==> config.mk <==
export PLATFORM = ihp-sg13g2
export DESIGN_NAME = channel_arbiter
export DESIGN_NICKNAME = d
export VERILOG_FILES = /design/src/rtl/channel_arbiter.sv
export SDC_FILE = /design/constraint.sdc
export NUM_CORES = 1
export LEC_CHECK = 0
export ABC_AREA = 1
export BUFFER_PORTS_ARGS = -buffer_cell sg13g2_buf_2
export CAP_MARGIN = 20
export CELL_PAD_IN_SITES_DETAIL_PLACEMENT = 1
export CELL_PAD_IN_SITES_GLOBAL_PLACEMENT = 1
export CORE_AREA = 22 22 85 88
export DETAILED_ROUTE_END_ITERATION = 6
export DIE_AREA = 0 0 107 110
export GPL_TIMING_DRIVEN = 0
export PLACE_DENSITY = 0.81
export SETUP_SLACK_MARGIN = 0.3
export SLEW_MARGIN = 20
export SYNTH_ARGS = -nofsm -noshare
export SYNTH_HDL_FRONTEND = slang
export SYNTH_SLANG_ARGS = --single-unit
==> constraint.sdc <==
create_clock -name clk -period 1.8 [get_ports clk]
set_input_delay 0.36 -clock clk [delete_from_list [all_inputs] [get_ports clk]]
set_output_delay 0.36 -clock clk [all_outputs]
set_load 0.03 [all_outputs]
==> src/rtl/channel_arbiter.sv <==
// Round-robin channel arbiter driving a multiplexer select.
// Grants are held for up to BURST_LENGTH transfers.
module channel_arbiter #(
  parameter int NUM_OF_CONTROL_SIGNALS = 2,
  parameter int BURST_LENGTH = 4,
  localparam int S = NUM_OF_CONTROL_SIGNALS,
  localparam int N = 2**NUM_OF_CONTROL_SIGNALS
) (
  input  logic         clk,
  input  logic         reset,
  input  logic [N-1:0] request,
  input  logic         out_ready,
  output logic [S-1:0] control_signals,
  output logic [N-1:0] grant,
  output logic         out_valid,
  output logic [N-1:0] in_ready
);

  localparam int CW = $clog2(BURST_LENGTH + 1);

  typedef enum logic {
    IDLE,
    BUSY
  } state_t;

  state_t          state;
  state_t          state_nxt;
  logic [S-1:0]    last_sel;
  logic [S-1:0]    pick;
  logic [S-1:0]    idx;
  logic            found;
  logic [CW-1:0]   count;
  logic            hold_req;
  logic            xfer;
  logic            at_end;
  logic            release_now;

  assign hold_req    = request[control_signals];
  assign out_valid   = (state == BUSY) & hold_req;
  assign xfer        = out_valid & out_ready;
  assign at_end      = count == CW'(BURST_LENGTH - 1);
  assign release_now = (state == BUSY) &
                       (~hold_req | (xfer & at_end));
  assign in_ready    = grant & {N{out_ready}};

  // circular search for the next requester after last_sel
  always_comb begin
    pick  = '0;
    idx   = '0;
    found = 1'b0;
    for (int k = 1; k <= N; k++) begin
      idx = last_sel + S'(k);
      if (!found && request[idx]) begin
        pick  = idx;
        found = 1'b1;
      end
    end
  end

  // state register
  always_ff @(posedge clk) begin
    if (reset) state <= IDLE;
    else       state <= state_nxt;
  end

  // next-state logic
  always_comb begin
    state_nxt = state;
    unique case (state)
      IDLE: if (found)       state_nxt = BUSY;
      BUSY: if (release_now) state_nxt = IDLE;
      default:               state_nxt = IDLE;
    endcase
  end

  // grant, select and burst counter
  always_ff @(posedge clk) begin
    if (reset) begin
      control_signals <= '0;
      last_sel        <= S'(N - 1);
      grant           <= '0;
      count           <= '0;
    end else if (state == IDLE && found) begin
      control_signals <= pick;
      last_sel        <= pick;
      grant           <= N'(1) << pick;
      count           <= '0;
    end else if (release_now) begin
      grant           <= '0;
    end else if (xfer) begin
      count           <= count + CW'(1);
    end
  end

endmodule

* Word level (Yosys, flattened, before mapping) *
Index checks and enable logic that the tools add are counted.

word-level totals
  flip-flop bits (word level) = 12
  input port bits = 7
  output and inout bits = 11
  logic and storage cells = 58

cells by class
  $add $sub $neg = 4
  magnitude comparators = 5
  equal/unequal tests = 1
  shift operators = 1
  multiplexer cells = 23
  bitwise logic cells = 9
  reductions and logical operators = 10

operators by type and width
  cell                                                                   number
  2-bit by 3-bit < comparator with 1-bit output, second input constant   5
  1-bit 2-to-1 mux                                                       11
  1-bit binary-select mux with 2-bit select                              5
  2-bit 2-to-1 mux                                                       4
  4-bit 2-to-1 mux                                                       2
  2-bit adder, second input constant                                     2
  1-bit AND                                                              4
  4-bit AND                                                              1
  1-bit logical AND                                                      4
  1-bit by 2-bit << shifter with 4-bit output, first input constant      1
  3-bit by 1-bit adder with 3-bit output, second input constant          1
  3-bit by 2-bit equality test with 1-bit output, second input constant  1
  1-bit zero test                                                        3
  1-bit inverter                                                         3
  2-bit by 1-bit adder with 2-bit output, second input constant          1
  1-bit one-hot mux with 2 select lines                                  1
  2-bit AND reduction                                                    1
  2-bit nonzero test                                                     1
  2-bit OR reduction                                                     1
  1-bit bitwise OR                                                       1

* Logic depth before layout (Yosys ltp) *
Gate-level depths: netlist of run 1.

  word-level depth = 15
  gate-level depth with buffers = 12
  depth with buffers taken out = 11

* Least setup slack after synthesis of run 1 *
Ideal clock, no wire load.

  path kind = input -> register
  start = input request[2]
  end = register count[1]
  library setup time = 0.120 ns
  arrival time = 1.203 ns
  required time = 1.680 ns
  slack = 0.476 ns
  stages = 9
  path buffers = 0
  path through = inv_1 -> nor2_1 -> a21oi_1 -> nand2b_1 -> a21oi_1 -> nand2_1 -> nor3_1 -> nor2_1 -> nor2b_1

between the ends
  elaborated cells between the ends (all ways) = 30
  those cells by class = 14 x mux; 7 x bitwise; 9 x reduce/logical

RTL lines
  element                                      RTL line  RTL
  start: declaration                           11        input logic [N-1:0] request,
  1-bit binary-select mux with 2-bit select *  38        assign hold_req = request[control_signals];
  1-bit 2-to-1 mux (not written as such) *     38
  1-bit AND *                                  39        assign out_valid = (state == BUSY) & hold_req;
  net out_valid                                15        output logic out_valid,
  1-bit AND *                                  40        assign xfer = out_valid & out_ready;
  1-bit AND                                    43        (~hold_req | (xfer & at_end));
  1-bit bitwise OR                             43
  1-bit AND                                    42        assign release_now = (state == BUSY) &
  1-bit inverter (no source line)              -
  2-bit AND reduction (no source line) *       -
  end signal: assignment                       91        count <= count + CW'(1);
  end: declaration                             32        logic [CW-1:0] count;

Mark *: on every way through the listed nets, which the timed path passes. The rest lies on a longest branch. The select of a mux whose other input is x is not followed.
A chain may end at the register's enable or synchronous reset.

* Worst setup path after layout of run 1 *
  start = register last_sel[0]
  end = register grant[1]

between the ends
  word-level cells in the longest chain between the ends = 15
  elaborated cells between the ends (all ways) = 29
  those cells by class = 3 x add/sub; 1 x shift; 17 x mux; 8 x reduce/logical

RTL lines
  element                                                                                  RTL line  RTL
  start: declaration                                                                       28        logic [S-1:0] last_sel;
  start signal: assignment                                                                 80        last_sel <= S'(N - 1);
  start signal: assignment                                                                 85        last_sel <= pick;
  2-bit by 1-bit adder with 2-bit output                                                   52        idx = last_sel + S'(k);
  1-bit binary-select mux with 2-bit select                                                53        if (!found && request[idx]) begin
  1-bit 2-to-1 mux (not written as such)                                                   53
  1-bit 2-to-1 mux                                                                         53
  1-bit zero test                                                                          53
  1-bit logical AND                                                                        53
  1-bit 2-to-1 mux                                                                         53
  1-bit zero test                                                                          53
  1-bit logical AND                                                                        53
  1-bit 2-to-1 mux                                                                         53
  1-bit zero test                                                                          53
  1-bit logical AND                                                                        53
  2-bit 2-to-1 mux / 1-bit 2-to-1 mux (equally long branches)                              53
  1-bit by 2-bit << shifter with 4-bit output / 1-bit logical AND (equally long branches)  86, 83
  4-bit 2-to-1 mux / 2-bit nonzero test (equally long branches)                            -
  end signal: assignment                                                                   86        grant <= N'(1) << pick;
  end: declaration                                                                         14        output logic [N-1:0] grant,

Several ways; a longest one is shown, not always the timed one. The select of a mux whose other input is x is not followed.

==> metrics.md, run 1 <==
| Metric | Value |
|---|---|
| Number of global-route vias before repair | `around 860` |
| WL/cell | `20.4 um` |
| Final period util | `between 70% and 80%` |
| Final hold violations | `0` |
| Worst Path Arrival | `1.36 ns` |
| Hpwl dp | `2.81 mm` |
| CP endpoint kind | `flop` |
| Initial antenna violation count | `0` |
| Tmin final | `1.32 ns` |
| Number of buffers created by CTS | `3` |
| Mapped Cells | `about 130` |
| Crit-path max FO | `8` |
| CP Launch Type | `flop` |
| Area Overhead vs Synth | `17.5%` |
| Gr ovfl total | `0` |
| Post-synthesis sequential area ratio | `38.3%` |
| Initial Util | `37.9%` |
| P_leak | `around 130 nW` |
| DRT Pass-1 Iters | `4` |
| Least-Margin Pin Slew | `0.175 ns` |
| Antenna Cells | `0` |
| Unrepaired setup endpoints after global routing | `false` |
| Non-Filler Instances | `158` |
| Io pins | `18` |
| DRC | `0` |
| Max Root-Sink Buffers | `2` |
| Area share of the largest cell type after synthesis | `a little under two fifths` |
| Slew margin rel. | `between 90% and 100%` |
| Total core area | `4040 um2` |
| Die area | `between 10000 and 15000 um2` |
| Placed insts | `roughly 160` |
| H-tree depth | `1` |
| Worst-Skew Late Latency | `around 0.17 ns` |
| Max-fanout violation count | `0` |
| Clock sinks | `12` |
| IO Port Bufs | `16` |
| Wire length on Metal3 | `1.00 mm` |
| Outcome | `finished, final reports clean` |
| Layout net count | `167` |
| Pwr Density | `approximately 640 nW/um2` |
| GRT Util Overall | `4.07%` |
| Post-synthesis cell type count | `21` |
| Placer Congestion | `0.472` |
| Cell row count | `17` |
| Final max-slew violation count | `0` |
| Pwr Total | `approximately 1.2 mW` |
| Metal4 routed WL | `23 um` |
| TNS Setup | `0 ns` |
| Clk root buf | `buf_2` |
| Avg Inst Size Synth | `roughly 12 um2` |
| Clock-pin slew on the worst setup and hold paths | `0.07 ns` |
| Wl on Metal2 | `between 2 and 2.5 mm` |
| Total wire length | `roughly 3.2 mm` |
| FF+latch count, synth | `12` |
| First-pass GRT wire length | `5.28 mm` |
| Crit path required time | `around 1.8 ns` |
| Share of layout cells above drive strength 1 | `22.2%` |
| Largest net degree at the start of global routing | `9` |
| Worst setup path category | `flop to flop` |
| Well Taps | `0` |
| Antenna-violating nets left | `0` |
| Die Wd | `107 um` |
| YS warnings | `1` |
| Post-Syn Area | `1530 um2` |
| Cell taking the most area after synthesis | `dfrbpq_1` |
| Via count | `823` |
| DRT iter0 DRCs | `39` |
| Final Skew | `0.00659 ns` |
| Fin util | `44.6%` |
| Min-Delay Path Class | `flop to flop` |
| Worst vdd ir | `between 3 and 4 mV` |
| Setup-failing EPs final | `0` |
| Final hold slack | `0.323 ns` |
| Vias per Instance | `5.21` |
| CTS tree | `built` |
| Main area contributors after synthesis | `dfrbpq_1, nand2_1, a21oi_1` |
| Peak Freq | `around 0.76 GHz` |
| # Max-Cap Violations | `0` |
| Postcts setup bufs | `0` |
| Die Height | `between 100 and 150 um` |
[cell type report]
class	instances	area (um2)
buffer	2	30.8
clock buffer	3	27.2
fill	322	2240
inverter	16	92.5
multi-input combinational	95	815
sequential	12	588
tie	12	87.1
timing repair buffer	18	161
[flip-flops by register name, summed over array words and instances (netlist names)]
signal,count
last_sel,2
grant,4
state,1
control_signals,2
count,3
[critical path: stages, from the launching register on]
cell,delay [ns]
dfrbpq_1,0.23
buf_8,0.09
buf_2,0.13
nor2_2,0.08
nor2_2,0.08
nand2_1,0.08
nand2_1,0.06
nor2_1,0.05
nand2_1,0.05
nor2b_1,0.14
nand3_1,0.11
a21oi_1,0.09
[cells in the final DEF (no fill, tap or decap), drive strengths merged]
master and instances:
nor2b 4, dfrbpq 12, inv 16, buf 23, nand4 1, nand3 8
nor3 4, tiehi 12, nand2 42, o21ai 1, xnor2 1, nor2 15
xor2 1, a21oi 14, nand2b 4
[routing by layer]
metal   vias up  GRT usage (%)  part of all wire (%)
Metal4        0              0                  0.71
Metal1      454              -                     -
Metal2      363           13.1                    68
Metal5        -              0                     0
Metal3        6           4.24                    31
[worst paths after layout]
path                                 start                    end  slack [ns]  depth (start not counted)
hold / removal       count[2]$_SDFFE_PP0P_  count[2]$_SDFFE_PP0P_        0.32                          2
hold reg to reg      count[2]$_SDFFE_PP0P_  count[2]$_SDFFE_PP0P_        0.32                          2
setup reg to reg  last_sel[0]$_SDFFE_PP1P_  grant[1]$_SDFFE_PP0P_        0.48                         11
setup / recovery  last_sel[0]$_SDFFE_PP1P_  grant[1]$_SDFFE_PP0P_        0.48                         11
[cell usage after synthesis, drive strengths merged]
cell type   n
xnor2       1
buf         2
nand2b      4
inv        16
nand3       8
nor2       15
dfrbpq     12
o21ai       1
nand4       1
a21oi      14
tiehi       1
nand2      42
xor2        1
nor2b       4
nor3        4
[power by group]
| part | internal [mW] | switching (mW) | total (mW) |
|---|---|---|---|
| Combinational | 0.208 | 0.358 | 0.566 |
| Clock | 0.0334 | 0.0532 | 0.0867 |
| Sequential | 0.456 | 0.0473 | 0.503 |
| Total | 0.697 | 0.459 | 1.16 |
[stage by stage]
stage                     setup WS (ns)  instance area [um2]
after global placement            0.479                 1760
after floorplan                   0.476                 1610
after global routing              0.363                 1800
after detailed placement          0.419                 1770
final                             0.481                 1800
after CTS                         0.402                 1800
[what timing repair did]
action	in CTS	in global routing
resized for setup	0	1
hold buffers	0	0
setup endpoints to repair	0	7
[kinds of logic after synthesis]
family          Yosys count  synth area share [%]
simple gates             78                  41.7
buf+inv                  18                  8.05
compound gates           15                  9.59
flops                    12                  38.3
xor+xnor                  2                  1.89
other cells               1                 0.473
(Power assumes the default switching activity.)
==> run 2: changes to the inputs <==
--- a/config.mk
+++ b/config.mk
@@ -10,11 +10,11 @@
 export CAP_MARGIN = 20
 export CELL_PAD_IN_SITES_DETAIL_PLACEMENT = 1
 export CELL_PAD_IN_SITES_GLOBAL_PLACEMENT = 1
-export CORE_AREA = 22 22 85 88
+export CORE_AREA = 22 22 88 91
 export DETAILED_ROUTE_END_ITERATION = 6
-export DIE_AREA = 0 0 107 110
+export DIE_AREA = 0 0 110 113
 export GPL_TIMING_DRIVEN = 0
-export PLACE_DENSITY = 0.81
+export PLACE_DENSITY = 0.78
 export SETUP_SLACK_MARGIN = 0.3
 export SLEW_MARGIN = 20
 export SYNTH_ARGS = -nofsm -noshare
==> constraint.sdc (replaced) <==
create_clock -name clk -period 1.1 [get_ports clk]
set_input_delay 0.22 -clock clk [delete_from_list [all_inputs] [get_ports clk]]
set_output_delay 0.22 -clock clk [all_outputs]
set_load 0.03 [all_outputs]
==> metrics.md, run 2 (synthesis results as in run 1) <==
| Metric | Value |
|---|---|
| # Max-Cap Violations | `0 (unchanged)` |
| Metal4 routed WL | `47 um (+100%)` |
| Setup WS pre-CTS | `-0.239 ns (-0.658 ns)` |
| Number of buffers created by CTS | `3 (unchanged)` |
| Well Taps | `0 (unchanged)` |
| CP Launch Type | `flop` |
| Failing checks | `setup timing` |
| Final max-slew violation count | `0 (unchanged)` |
| Cell row count | `18 (+1)` |
| P_leak | `129 nW (about the same)` |
| Clock-pin slew on the worst setup and hold paths | `0.08 ns (about the same)` |
| DRC | `0 (unchanged)` |
| Final period util | `110% (+36 points)` |
| Max-fanout violation count | `0 (unchanged)` |
| Worst Path Arrival | `1.27 ns (-0.09 ns)` |
| Max Root-Sink Buffers | `2 (unchanged)` |
| Outcome | `finished, violations left` |
| GRT Util Overall | `4.56% (+0.49 points)` |
| Wl on Metal2 | `2.56 mm (+17%)` |
| Number of flip-flops under the largest register name | `4 (unchanged)` |
| Initial antenna violation count | `0 (unchanged)` |
| Area Overhead vs Synth | `49.6%` |
| Placer Congestion | `0.495 (+4.9%)` |
| Pwr Total | `2.36 mW (+100%)` |
| Reg with most FFs | `grant` |
| Largest net degree at the start of global routing | `9 (unchanged)` |
| Worst-Skew Late Latency | `0.18 ns (about the same)` |
| Min-Delay Path Class | `input port to flop` |
| R2r setup slk | `-0.11 ns (-0.59 ns)` |
| Clock sinks | `12 (unchanged)` |
| CP endpoint kind | `flop` |
| DRT Pass-1 Iters | `4 (unchanged)` |
| Die Height | `113 um (+2.7%)` |
| Wire length on Metal3 | `1.29 mm (+28%)` |
| Via count | `917 (+11%)` |
| Setup slack after layout | `-0.107 ns (-0.588 ns)` |
| Slew margin rel. | `91.6% (-1.4 points)` |
| Setup-failing EPs final | `12 (+12)` |
| Peak Freq | `0.828 GHz (+9.3%)` |
| Gr ovfl total | `0 (unchanged)` |
| Final hold violations | `0 (unchanged)` |
| Final Skew | `0.0102 ns (+0.00365 ns)` |
| Most common cell after layout, fill and taps aside | `nand2_2` |
| Pwr Density | `1030 nW/um2 (+60%)` |
| Hpwl dp | `2.69 mm (-4.4%)` |
| Least-Margin Pin Slew | `0.211 ns (+0.0356 ns)` |
| Number of global-route vias before repair | `960 (+11%)` |
| Worst vdd ir | `11.7 mV (+220%)` |
| IO Port Bufs | `16 (unchanged)` |
| Clk root buf | `buf_2` |
| Cts hold-fix bufs | `0 (unchanged)` |
| DR top layer | `Metal4` |
| Initial Util | `34.3% (-3.7 points)` |
| H-tree depth | `1 (unchanged)` |
| Final hold slack | `0.201 ns (-0.122 ns)` |
| Io pins | `18 (unchanged)` |
| Worst setup path category | `flop to flop` |
| DRT iter0 DRCs | `50 (+28%)` |
| Die area | `12400 um2 (+5.6%)` |
| Antenna Cells | `0 (unchanged)` |
| Vias per Instance | `5.09 (-2.2%)` |
| WL/cell | `21.7 um (+6.1%)` |
| Most frequent cells in the layout | `nand2_2, buf_1, buf_2, nand2_1, tiehi` |
| Die Wd | `110 um (+2.8%)` |
| Antenna-violating nets left | `0 (unchanged)` |
| Share of layout cells above drive strength 1 | `50.6% (+28 points)` |
| Total wire length | `3.90 mm (+21%)` |
| Crit-path max FO | `8 (unchanged)` |
| CTS tree | `built` |
| Crit path required time | `1.17 ns (-0.67 ns)` |
| Layout net count | `188 (+13%)` |
| Tmin final | `1.21 ns (-0.112 ns)` |
| First-pass GRT wire length | `6.05 mm (+15%)` |
| Unrepaired setup endpoints after global routing | `true` |
| Total core area | `4470 um2 (+11%)` |
| Top Registers | `grant x4, count x3` |
## run 2: metal layers
metal,GRT usage (%),up-vias
Metal5,0,-
Metal1,-,500
Metal4,0,0
Metal3,4.70,8
Metal2,15.2,409
## run 2: cell type report
class                           count  area (um2)
Clock buffer                        4        34.5
Buffer                              2        30.8
Tie cell                           12        87.1
Timing Repair Buffer               39         446
Inverter                           16         112
Sequential cell                    12         599
Fill cell                         340        2180
Multi-Input combinational cell     95         983
## run 2: worst max-delay path, cell delays in order, from the launching register on
cell,delay [ns]
dfrbpq_2,0.21
buf_8,0.08
buf_16,0.07
nand2_2,0.04
nand2_2,0.05
nor2_2,0.06
nor2b_2,0.10
nor2_2,0.12
buf_1,0.11
buf_1,0.07
nand3_1,0.10
a21oi_2,0.09
## run 2: worst paths after layout
kind | depth (start not counted) | endpoint | start
min reg2reg | 2 | count[1]$_SDFFE_PP0P_ | count[1]$_SDFFE_PP0P_
min | 2 | grant[2]$_SDFFE_PP0P_ | reset
max reg2reg | 11 | grant[2]$_SDFFE_PP0P_ | last_sel[0]$_SDFFE_PP1P_
max | 11 | grant[2]$_SDFFE_PP0P_ | last_sel[0]$_SDFFE_PP1P_
## run 2: power breakdown
part           switching, mW  internal (mW)
Clock                  0.103         0.0650
Sequential            0.0831          0.757
Combinational          0.763          0.584
## run 2: per-stage QoR
stage / utilization (%) / setup TNS (ns) / cell area (um2) / cells
6_report: 51.3 / -0.744 / 2290 / 180
5_1_grt: 51.3 / -1.74 / 2290 / 180
4_1_cts: 48.6 / -0.426 / 2170 / 176
3_5_place_dp: 40.8 / -2.30 / 1830 / 155
3_3_place_gp: 40.5 / -0.0849 / 1810 / 153
2_1_floorplan: - / 0 / 1670 / 137
## run 2: timing repair
item,4_1_cts,5_1_grt
pin swaps,10,11
setup buffers,17,4
resized for setup,39,20
endpoints found under the setup margin,17,18
hold endpoints to repair,0,0
==> run 3: changes to the inputs <==
--- a/config.mk
+++ b/config.mk
@@ -11,6 +11,8 @@
 export CELL_PAD_IN_SITES_DETAIL_PLACEMENT = 1
 export CELL_PAD_IN_SITES_GLOBAL_PLACEMENT = 1
 export CORE_AREA = 22 22 88 91
+export CTS_CLUSTER_DIAMETER = 200
+export CTS_CLUSTER_SIZE = 8
 export DETAILED_ROUTE_END_ITERATION = 6
 export DIE_AREA = 0 0 110 113
 export GPL_TIMING_DRIVEN = 0
==> constraint.sdc (replaced) <==
create_clock -name clk -period 1.1 [get_ports clk]
set_input_delay 0.22 -clock clk [delete_from_list [all_inputs] [get_ports clk]]
set_output_delay 0.22 -clock clk [all_outputs]
set_load 0.005 [all_outputs]
==> metrics.md, run 3 (synthesis results as in run 1) <==
| Metric | Value |
|---|---|
| Outcome | `finished, violations left` |
| Failing checks | `setup timing` |
| CP Launch Type | `flop` |
| IO Port Bufs | `16 (unchanged)` |
| Setup-failing EPs final | `12 (unchanged)` |
| Number of buffers created by CTS | `3 (unchanged)` |
| Gate power share | `57.0% (-0.2 points)` |
| Vias per Instance | `5.30 (+4.0%)` |
| CP endpoint kind | `flop` |
| Io pins | `18 (unchanged)` |
| Well Taps | `0 (unchanged)` |
| Metal2 Usage GRT | `13.2% (-2.0 points)` |
| P_leak | `128 nW (-0.47%)` |
| Sw frac | `38.8% (-1.5 points)` |
| Non-Filler Instances | `186 (+3.3%)` |
| Total wire length | `4.32 mm (+11%)` |
| Pwr Density | `1030 nW/um2 (+0.35%)` |
| Final period util | `114% (+4.0 points)` |
| Total core area | `4470 um2 (unchanged)` |
| DRT iter0 DRCs | `58 (+16%)` |
| Most frequent cells in the layout | `nand2_2, buf_1, buf_2, nand2_1, tiehi` |
| Placer Congestion | `0.475 (-3.9%)` |
| Area of the multi-input gates | `956 um2 (-2.8%)` |
| Slew margin rel. | `91.5% (-0.11 points)` |
| Hpwl dp | `2.65 mm (-1.2%)` |
| Setup slack after layout | `-0.151 ns (-0.0441 ns)` |
| Seq pwr share | `36.2% (+0.5 points)` |
| Gr ovfl total | `0 (unchanged)` |
| Layout net count | `194 (+3.2%)` |
| Worst Path Arrival | `1.31 ns (+0.04 ns)` |
| Largest net degree at the start of global routing | `9 (unchanged)` |
| Metal3 usage | `4.96% (+0.26 points)` |
| Peak Freq | `0.799 GHz (-3.5%)` |
| Number of global-route vias before repair | `898 (-6.5%)` |
| Pint | `1.42 mW (+0.66%)` |
| Max Root-Sink Buffers | `2 (unchanged)` |
| Gr busiest metal | `Metal2` |
| Die Height | `113 um (unchanged)` |
| Pwr Total | `2.31 mW (-1.8%)` |
| Clock sinks | `12 (unchanged)` |
| Initial antenna violation count | `0 (unchanged)` |
| Cts hold-fix bufs | `0 (unchanged)` |
| Setup WS pre-CTS | `-0.218 ns (+0.0211 ns)` |
| Net Switching | `0.898 mW (-5.4%)` |
| Max-fanout violation count | `0 (unchanged)` |
| Crit-path max FO | `5 (-3)` |
| # fillers | `356 (+4.7%)` |
| Area Overhead vs Synth | `46.4%` |
| Antenna Cells | `0 (unchanged)` |
| Final hold violations | `0 (unchanged)` |
| WL/cell | `23.2 um (+7.1%)` |
| DRT Pass-1 Iters | `4 (unchanged)` |
| DRC | `0 (unchanged)` |
| Crit path required time | `1.16 ns (about the same)` |
| Die Wd | `110 um (unchanged)` |
| Clock-pin slew on the worst setup and hold paths | `0.07 ns (about the same)` |
| Final hold slack | `0.185 ns (-0.0155 ns)` |
| Reg with most FFs | `grant` |
| Final max-slew violation count | `0 (unchanged)` |
| Worst-Skew Late Latency | `0.17 ns (about the same)` |
| GRT Util Overall | `4.22% (-0.34 points)` |
| Worst setup path category | `flop to flop` |
| Worst vdd ir | `7.84 mV (-33%)` |
| TNS Setup | `-1.44 ns (-0.696 ns)` |
| Reg area | `599 um2 (unchanged)` |
| Unrepaired setup endpoints after global routing | `true` |
| H-tree depth | `1 (unchanged)` |
| Clock power frac | `6.7% (-0.5 points)` |
| Top Registers | `grant x4, count x3` |
| Most common cell after layout, fill and taps aside | `nand2_2` |
| Min-Delay Path Class | `input port to flop` |
| Number of flip-flops under the largest register name | `4 (unchanged)` |
| Placed insts | `155 (unchanged)` |
| # Max-Cap Violations | `0 (unchanged)` |
| Die area | `12400 um2 (unchanged)` |
| CTS tree | `built` |
| Least-Margin Pin Slew | `0.214 ns (+0.00271 ns)` |
| Metal4 Use GR | `0% (unchanged)` |
| Cell row count | `18 (unchanged)` |
| Antenna-violating nets left | `0 (unchanged)` |
| Share of layout cells above drive strength 1 | `45.2% (-5.4 points)` |
| Via count | `985 (+7.4%)` |
| Clk root buf | `buf_2` |
| First-pass GRT wire length | `5.74 mm (-5.1%)` |
| Final Skew | `0.00562 ns (-0.00461 ns)` |
| Tmin final | `1.25 ns (+0.0441 ns)` |
| Initial Util | `34.3% (unchanged)` |
-- run 3: cell types whose count changed in the layout (fill, tap and decap cells not counted) --
cell | before | now
buf_1 | 19 | 24
buf_2 | 18 | 23
buf_8 | 7 | 3
a21oi_1 | 5 | 8
a21oi_2 | 9 | 6
inv_1 | 8 | 11
inv_2 | 5 | 3
inv_4 | 3 | 2
nand2_1 | 15 | 16
nand2_2 | 27 | 26
nor3_1 | 1 | 2
nor3_2 | 3 | 2
-- run 3: power groups by stage --
stage               sequential [mW]  clock (mW)  combinational (mW)
floorplan                     0.822           0               0.590
CTS                           0.829       0.161                1.08
global route                  0.851       0.176                1.43
global placement              0.832           0               0.794
finish                        0.839       0.156                1.32
detailed placement            0.835           0               0.831
-- run 3: what timing repair did --
action                                  4_1_cts  5_1_grt
endpoints found under the setup margin       14       17
setup buffers                                15       12
pin swaps                                    12       12
gates resized for setup                      28       22
-- run 3: final timing paths --
kind / startpoint / to / slack [ns] / depth (start not counted)
worst max-delay path: last_sel[0]$_SDFFE_PP1P_ / grant[2]$_SDFFE_PP0P_ / -0.15 / 10
worst min-delay path: reset / grant[2]$_SDFFE_PP0P_ / 0.19 / 2
worst max register to register: last_sel[0]$_SDFFE_PP1P_ / grant[2]$_SDFFE_PP0P_ / -0.15 / 10
worst min register to register: count[2]$_SDFFE_PP0P_ / count[2]$_SDFFE_PP0P_ / 0.34 / 2
-- run 3: layout make-up --
class / count / area share (%)
multi-input combinational: 95 / 42.6
sequential: 12 / 26.7
timing repair buffer: 45 / 19.3
inverter: 16 / 4.61
tie: 12 / 3.88
clock buffer: 4 / 1.54
buffer: 2 / 1.37
-- run 3: worst max-delay path: stages, from the launching register on --
cell and delay [ns]:
dfrbpq_2 0.21, buf_8 0.08, buf_16 0.07, buf_8 0.07
xor2_1 0.12, nand2_2 0.07, nand3_1 0.11, nor2_2 0.11
nand2b_1 0.11, nand3_1 0.10, a21oi_1 0.08
-- run 3: per-stage QoR --
step                      instance area (um2)  utilization [%]
after floorplan                          1630                -
after global placement                   1770             39.6
after detailed placement                 1790             39.9
after CTS                                2060             46.1
after global routing                     2240             50.2
final                                    2240             50.2
-- run 3: metal layers --
metal	share of wire (%)	routed length [um]
Metal2	62	2680
Metal3	33	1410
Metal4	5.4	233
Metal5	0	0
